### config.mk
export PLATFORM = ihp-sg13g2
export DESIGN_NAME = shifter_rev_seq
export DESIGN_NICKNAME = d
export VERILOG_FILES = /design/src/rtl/shifter_rev_seq.sv
export SDC_FILE = /design/constraint.sdc
export NUM_CORES = 1
export LEC_CHECK = 0
export ABC_CLOCK_PERIOD_IN_PS = 1600
export BUFFER_PORTS_ARGS = -buffer_cell sg13g2_buf_4
export CORE_UTILIZATION = 40
export CTS_CLUSTER_SIZE = 7
export DETAILED_ROUTE_END_ITERATION = 16
export SYNTH_ARGS = -nofsm -noshare
export SYNTH_HDL_FRONTEND = slang
export SYNTH_SLANG_ARGS = --single-unit
### constraint.sdc
create_clock -name clk -period 1.6 [get_ports clk]
set_input_delay 0.24 -clock clk [delete_from_list [all_inputs] [get_ports clk]]
set_output_delay 0.24 -clock clk [all_outputs]
set_load 0.05 [all_outputs]
### src/rtl/shifter_rev_seq.sv
// shifter_rev_seq: multi-cycle 16-bit shifter (SRL / ASL / ROL).
// An accepted request is processed in greedy steps of 9, 3 or 1 positions,
// one step per RUN cycle, followed by a single-cycle DONE pulse.
//
// Ports:
//   clk        sole clock, rising edge
//   rst        asynchronous active-high reset
//   start      request, sampled only in IDLE
//   Shift_In   16-bit operand
//   Shift_Val  shift amount 0..15
//   Mode_In    00 SRL, 01 ASL, 10 ROL, 11 illegal
//   busy       high in RUN
//   done       one-cycle completion pulse (DONE state)
//   Shift_Out  result, held until the next accepted start
//   ovfl       ASL signed-overflow flag, held with Shift_Out
//   err        illegal-mode flag, held with Shift_Out
module shifter_rev_seq (
    input  logic        clk,
    input  logic        rst,
    input  logic        start,
    input  logic [15:0] Shift_In,
    input  logic [3:0]  Shift_Val,
    input  logic [1:0]  Mode_In,
    output logic        busy,
    output logic        done,
    output logic [15:0] Shift_Out,
    output logic        ovfl,
    output logic        err
);

    typedef enum logic [1:0] {
        IDLE = 2'd0,
        RUN  = 2'd1,
        DONE = 2'd2
    } state_t;

    state_t      state, state_nxt;

    logic [15:0] data_q;
    logic [3:0]  rem_q;
    logic [1:0]  mode_q;
    logic        msb_q;
    logic        ovfl_q;
    logic        err_q;

    logic [4:0]  step;
    logic [15:0] top_mask;
    logic [15:0] step_res;
    logic        step_ovf;

    // Greedy step and its effect on the working operand.
    always_comb begin
        if (rem_q >= 4'd9)
            step = 5'd9;
        else if (rem_q >= 4'd3)
            step = 5'd3;
        else
            step = 5'd1;

        // Bits that leave the top of the word during this step.
        top_mask = ~(16'hFFFF >> step);

        case (mode_q)
            2'b00:   step_res = data_q >> step;
            2'b01:   step_res = data_q << step;
            2'b10:   step_res = (data_q << step) | (data_q >> (5'd16 - step));
            default: step_res = data_q;
        endcase

        // Overflow if an ejected bit or the new sign differs from the
        // original sign; checking the new sign on every step is equivalent
        // to checking only the final one, since earlier ones get ejected.
        step_ovf = (mode_q == 2'b01) &&
                   ((((data_q ^ {16{msb_q}}) & top_mask) != '0) ||
                    (step_res[15] != msb_q));
    end

    // State register
    always_ff @(posedge clk or posedge rst) begin
        if (rst)
            state <= IDLE;
        else
            state <= state_nxt;
    end

    // Next-state logic
    always_comb begin
        state_nxt = state;
        case (state)
            IDLE: begin
                if (start) begin
                    if (Mode_In == 2'b11 || Shift_Val == 4'd0)
                        state_nxt = DONE;
                    else
                        state_nxt = RUN;
                end
            end
            RUN: begin
                if (rem_q == step[3:0])
                    state_nxt = DONE;
            end
            DONE:    state_nxt = IDLE;
            default: state_nxt = IDLE;
        endcase
    end

    // Output logic
    always_comb begin
        busy      = (state == RUN);
        done      = (state == DONE);
        Shift_Out = data_q;
        ovfl      = ovfl_q;
        err       = err_q;
    end

    // Datapath
    always_ff @(posedge clk or posedge rst) begin
        if (rst) begin
            data_q <= '0;
            rem_q  <= '0;
            mode_q <= '0;
            msb_q  <= 1'b0;
            ovfl_q <= 1'b0;
            err_q  <= 1'b0;
        end else begin
            case (state)
                IDLE: begin
                    if (start) begin
                        mode_q <= Mode_In;
                        rem_q  <= Shift_Val;
                        msb_q  <= Shift_In[15];
                        ovfl_q <= 1'b0;
                        err_q  <= (Mode_In == 2'b11);
                        data_q <= (Mode_In == 2'b11) ? '0 : Shift_In;
                    end
                end
                RUN: begin
                    data_q <= step_res;
                    rem_q  <= rem_q - step[3:0];
                    if (step_ovf)
                        ovfl_q <= 1'b1;
                end
                default: ;
            endcase
        end
    end

endmodule
==> impl_results.md, run 1 <==
- Cell count after synthesis: 376
- Share of cells above drive strength 1: 14.4%
- GRT overflow: 0
- Crit path kind: reg -> reg
- Area leader, netlist: dfrbpq_1
- Commonest non-fill, non-tap cell in the layout: buf_4
- Final Util: 47.9%
- Detailed Place HPWL: 10.3 mm
- Synth top area share: 28.1%
- Final nets: 471
- Crit path max-delay family: simple AND/OR/NAND/NOR gates
- Die Width: 143 um
- Hold Fails Final Rpt: 0
- Drc violations: 0
- Die ar.: 0.0206 mm^2
- HP Class: in -> reg
- Starting Density: 41.1%
- Hold bufs inserted after CTS: 0
- Post-CTS Setup Repair Bufs: 0
- Critical path's slowest cell: dfrbpq_1
- Mapped Nets: 401
- Dpl ws: 0.171 ns
- RSZ-0062 raised after global routing: no
- TritonCTS buffer count: 5
- Critical path's most frequent cell: a221oi_1
- WL/cell: 29.5 um
- PortBufs: 44
- Worst Path Max Fanout: 7
- Max-fanout violation count: 0
- # fillers: 728
- CTS tree: built
- Seq/Total Area, Yosys: 28.1%
- Commonest cells after routing, fill and taps aside: buf_4, buf_1, o21ai_1
- All-layer global routing usage: 8.67%
- Status: completed
- TNS Setup: 0 ns
- Placer congestion estimate: 0.511
- DRT antenna net count: 0
- Synthesized area per cell: 12.5 um^2
- Top cells by area, synth: dfrbpq_1, a221oi_1, o21ai_1
- Slowest stage delay, CP: 0.27 ns
- Yosys cell types: 30
- MaxCap Viol Count: 0
- Primary FF master, synth: dfrbpq_1
- Highest clock rate: 0.675 GHz
- Final setup violation count: 0
- Die Y: 143 um
- Via Count: 3123
- WL final: 13.1 mm
- Worst slew pin tran: 0.336 ns
- Synthesis-to-layout area growth: 16.4%
- CTS H-tree lvls: 2
- Synth Warn #: 1
- CTS Root Cell: buf_4
- Tapcell Cnt: 0
- Io pins: 45
- Crit start category: register
- Clock Skew: 0.00758 ns
- TritonRoute pass-1 iters: 5
- Slew Viols, Final: 0
- Final setup margin: 0.119 ns
- Critical Path RT: 1.67 ns
- Vias in the first global route: 3030
- Mapped cell area: 0.00470 mm^2
- Clock Path Buffers: 2
- WP buf/inv: 1
- Yosys reg bits: 27
- N_diodes: 0
- Rows: 28
- Largest net degree at the start of global routing: 9
- Tmin final: 1.48 ns
- Arr. time, crit path: 1.56 ns
- Core Box Area: 0.0114 mm^2
- Post_cts resized: 0
- Initial drt markers: 282
- CTS sink cnt: 27
- Reg clk slew, reported paths: 0.06 ns
- Final period util: 92.6%
- Initial antenna violation count: 0
- Via density: 7.02
- Critical path cell sequence: buf_1 > or3_1 > nand2_1 > nand2_1 > a221oi_1 > a221oi_1 > a221oi_1
- Pwr per Cell Area: 1040 mW/mm^2
- Clock latency on the worst-skew pair: 0.20 ns
- Worst vdd ir: 0.00792 V
- First-pass GRT wire length: 20.0 mm
- Rel. slew slack: 86.6%
- Leakage: 397 nW
- Setup crit end kind: register
-- final timing paths --
kind	start	to	slack, ns	depth (start not counted)
worst max register to register	rem_q[0]	Shift_Out[10]	0.12	7
max in group asynchronous	rst	Shift_Out[14]	0.90	3
worst min register to register	err	err	0.33	1
worst max-delay path	rem_q[0]	Shift_Out[10]	0.12	7
worst min-delay path	Mode_In[0]	mode_q[0]	0.20	3
min in group asynchronous	rst	Shift_Out[6]	0.38	2
-- registers in the layout, indices dropped and copies added (netlist names) --
register,flops
mode_q,2
err,1
msb_q,1
ovfl,1
rem_q,4
Shift_Out,16
state,2
-- Yosys cell counts (6+ instances only) --
library cell	count
o21ai_1	42
nor2_1	36
nand2_1	35
a221oi_1	31
a21oi_1	29
dfrbpq_1	27
a22oi_1	22
nand3_1	22
buf_1	21
inv_1	14
nand2b_1	11
nor2b_1	11
a21o_1	9
and2_1	9
nor3_1	9
or2_1	8
buf_2	6
mux2_1	6
-- worst register-to-register path: cells and delay by family, from the launching register on --
family,cells,stage delay (ns)
and+or+nand+nor,3,0.53
DFF,1,0.27
buffers and inverters,1,0.20
AOI/OAI and AO/OA,3,0.36
-- logic make-up (layout without fill, tap and decap cells) --
family | count (synthesis) | in the layout | synth area share (%)
AO/OA/AOI/OAI | 133 | 133 | 30.8
AND/OR/NAND/NOR | 159 | 159 | 29.0
multiplexers | 6 | 6 | 2.32
buffers and inverters | 51 | 120 | 9.77
flip-flops | 27 | 27 | 28.1
-- power by group --
| part | internal, W | switching [W] | total [W] |
|---|---|---|---|
| Clock | 0.000118 | 0.000168 | 0.000286 |
| Sequential | 0.00140 | 0.000363 | 0.00176 |
| Combinational | 0.00136 | 0.00230 | 0.00366 |
| Total | 0.00288 | 0.00284 | 0.00571 |
-- routing by layer --
| layer | GRT usage [%] | up-vias | routed length [um] |
|---|---|---|---|
| Metal1 | - | 1527 | - |
| Metal2 | 21.6 | 1429 | 6260 |
| Metal3 | 13.6 | 164 | 5800 |
| Metal4 | 0.454 | 3 | 1030 |
| Metal5 | 0 | - | 24 |
-- final cells by class --
class | instances | area, um^2 | area share [%]
Multi-Input combinational cell | 298 | 2920 | 53.4
Sequential cell | 27 | 1320 | 24.2
Timing Repair Buffer | 98 | 1060 | 19.4
Inverter | 16 | 90.7 | 1.66
Clock buffer | 5 | 72.6 | 1.33
Clock inverter | 1 | 5.44 | 0.0995
-- through the flow --
stage               instances  power, W  area [um^2]  hold slack (ns)
global route              445   0.00609         5470            0.196
detailed placement        439   0.00537         5390            0.305
finish                    445   0.00571         5470            0.201
CTS                       445   0.00566         5470            0.196
floorplan                 376   0.00429         4700            0.308
global placement          439   0.00537         5390            0.312
(Power assumes the default switching activity.)
==> run 2, diff against run 1 <==
Settings changed: BUFFER_PORTS_ARGS -buffer_cell sg13g2_buf_4 to -buffer_cell sg13g2_buf_2.
==> run 2 against run 1 <==
Compared with the run above: utilization fell by 2.1 points; wire length shrank 1.6%; setup slack improved by 0.043 ns; critical endpoint is now ovfl; combinational power fell by 4%; non-clock buffer count rose by 1; cell area decreased by 4.3%; sequential power is essentially flat; cell count up 0.22%; hold slack better by 0.025 ns; critical path type unchanged; die area unchanged; highest routed layer unchanged; fmax increased by 3.0%.
==> impl_results.md, run 2 (synthesis gave the netlist of run 1 again) <==
- Non-Filler Instances: 446 (+0.22%)
- Starting Density: 41.1% (unchanged)
- Min-delay src: Mode_In[1]
- Rows: 28 (unchanged)
- Via Count: 3150 (+0.86%)
- Commonest non-fill, non-tap cell in the layout: buf_1
- Worst vdd ir: 0.0110 V (+38%)
- Rel. slew slack: 86.7% (about the same)
- Initial antenna violation count: 0 (unchanged)
- Crit path max-delay family: simple AND/OR/NAND/NOR gates
- R2R Setup Slk: 0.16 ns (+0.04 ns)
- Crit start category: register
- Initial drt markers: 295 (+4.6%)
- Tapcell Cnt: 0 (unchanged)
- Die Y: 143 um (unchanged)
- First-pass GRT wire length: 20.4 mm (+2.0%)
- Pwr per Cell Area: 1070 mW/mm^2 (+2.0%)
- Worst Path Max Fanout: 8 (+1)
- All-layer global routing usage: 8.65% (-0.015 points)
- Status: completed
- HP Class: in -> reg
- Final nets: 472 (+0.21%)
- Commonest cells after routing, fill and taps aside: buf_1, buf_2, o21ai_1
- TritonRoute pass-1 iters: 5 (unchanged)
- Largest net degree at the start of global routing: 9 (unchanged)
- Core Box Area: 0.0114 mm^2 (unchanged)
- Reg clk slew, reported paths: 0.05 ns (about the same)
- NetSw: 0.00282 W (-0.57%)
- Final setup violation count: 0 (unchanged)
- CTS sink cnt: 27 (unchanged)
- Placer congestion estimate: 0.534 (+4.6%)
- Via density: 7.06 (+0.64%)
- TritonCTS buffer count: 5 (unchanged)
- Hold bufs inserted after CTS: 0 (unchanged)
- CTS H-tree lvls: 2 (unchanged)
- Slew Viols, Final: 0 (unchanged)
- CTS tree: built
- PortBufs: 44 (unchanged)
- Hold depth: 3 (unchanged)
- Io pins: 45 (unchanged)
- Clock Path Buffers: 2 (unchanged)
- Pwr Total: 0.00557 W (-2.4%)
- Min Hold Slack: 0.227 ns (+0.0253 ns)
- Final setup margin: 0.161 ns (+0.0428 ns)
- Metal4 WL: 921 um (-10%)
- Metal3 WL post-DR: 5.75 mm (-0.90%)
- Synthesis-to-layout area growth: 11.3%
- WL final: 12.9 mm (-1.6%)
- DRT antenna net count: 0 (unchanged)
- Post_cts resized: 0 (unchanged)
- Clock latency on the worst-skew pair: 0.20 ns (about the same)
- Sequential share of power: 31.7% (+0.8 points)
- Reg2Reg Depth: 8 (+1)
- Reg-to-reg endpoint: ovfl
- Placed Cells: 440 (+0.23%)
- Critical path's most frequent cell: nand3_1
- N_diodes: 0 (unchanged)
- Share of power burned in combinational logic: 63.2% (-0.9 points)
- Die Width: 143 um (unchanged)
- Vias in the first global route: 3023 (-0.23%)
- Clk network pwr share: 5.1% (about the same)
- Post-CTS Setup Repair Bufs: 0 (unchanged)
- Final period util: 89.9% (-2.7 points)
- Tmin final: 1.44 ns (-0.0428 ns)
- Arr. time, crit path: 1.51 ns (-0.05 ns)
- Critical Path RT: 1.67 ns (about the same)
- Sw Share: 50.6% (+0.95 points)
- WL/cell: 28.9 um (-1.8%)
- TNS Setup: 0 ns (unchanged)
- Hold path endpoint: mode_q[1]
- Largest register FFs: 16 (unchanged)
- Max-fanout violation count: 0 (unchanged)
- WL Metal2: 6.19 mm (-1.2%)
- Critical path's slowest cell: dfrbpq_1
- Critical path cell sequence: buf_1 > buf_2 > nor2_1 > o21ai_1 > nand3b_1 > nor4_1 > nand3_1 > nand3_1
- Setup crit end kind: register
- RSZ-0062 raised after global routing: no
- Int Pwr: 0.00275 W (-4.3%)
- Crit path kind: reg -> reg
- Drc violations: 0 (unchanged)
- Die ar.: 0.0206 mm^2 (unchanged)
- Critical R2R Launch: rem_q[2]
- MaxCap Viol Count: 0 (unchanged)
- Hold Fails Final Rpt: 0 (unchanged)
- Dpl ws: 0.193 ns (+0.0225 ns)
- Leakage: 403 nW (+1.5%)
- WP buf/inv: 2 (+1)
- Slowest stage delay, CP: 0.25 ns (-0.02 ns)
- Detailed Place HPWL: 10.3 mm (+0.14%)
- Highest clock rate: 0.695 GHz (+3.0%)
- CTS Root Cell: buf_4
- Worst slew pin tran: 0.334 ns (-0.00163 ns)
- GRT overflow: 0 (unchanged)
- Clock Skew: 0.0111 ns (+0.00352 ns)
- Share of cells above drive strength 1: 13.7% (-0.70 points)
==> run 2: per-stage QoR <==
| step | cell area [um^2] | utilization (%) |
|---|---|---|
| 5_1_grt | 5230 | 45.8 |
| 2_1_floorplan | 4700 | - |
| 3_3_place_gp | 5150 | 45.1 |
| 4_1_cts | 5230 | 45.8 |
| 3_5_place_dp | 5150 | 45.1 |
| 6_report | 5230 | 45.8 |
==> run 2: routing by layer <==
layer / global-route usage, % / up-vias / share of wire [%]
Metal4: 0.136 / 6 / 7.1
Metal2: 21.9 / 1425 / 48
Metal1: - / 1537 / -
Metal5: 0 / - / 0.40
Metal3: 13.6 / 182 / 45
==> run 2: worst reg2reg max path, stage delays in order, from the launching register on <==
cell and delay [ns]:
dfrbpq_1 0.25, buf_1 0.20, buf_2 0.16, nor2_1 0.07
o21ai_1 0.11, nand3b_1 0.20, nor4_1 0.15, nand3_1 0.13
nand3_1 0.06
==> run 2: worst max-delay path by stage <==
stage | depth (start not counted) | endpoint | start | slack (ns)
2_1_floorplan | 7 | ovfl | Shift_Out[12] | 0.39
3_3_place_gp | 7 | Shift_Out[2] | rem_q[2] | 0.20
3_5_place_dp | 7 | Shift_Out[10] | rem_q[2] | 0.19
4_1_cts | 7 | Shift_Out[10] | rem_q[2] | 0.17
5_1_grt | 7 | Shift_Out[2] | rem_q[2] | 0.04
6_report | 8 | ovfl | rem_q[2] | 0.16
==> run 2: final cells by class <==
class	instances	area (um^2)
sequential	27	1320
fill	737	6200
clock inverter	1	5.44
multi-input combinational	298	2920
clock buffer	5	72.6
timing repair buffer	99	822
inverter	16	90.7
==> run 2: power groups by stage <==
stage          Sequential [W]  Combinational [W]  Clock [W]
6_report              0.00177            0.00352   0.000283
4_1_cts               0.00176            0.00348   0.000286
3_5_place_dp          0.00177            0.00345          0
3_3_place_gp          0.00176            0.00344          0
2_1_floorplan         0.00193            0.00236          0
5_1_grt               0.00181            0.00385   0.000311
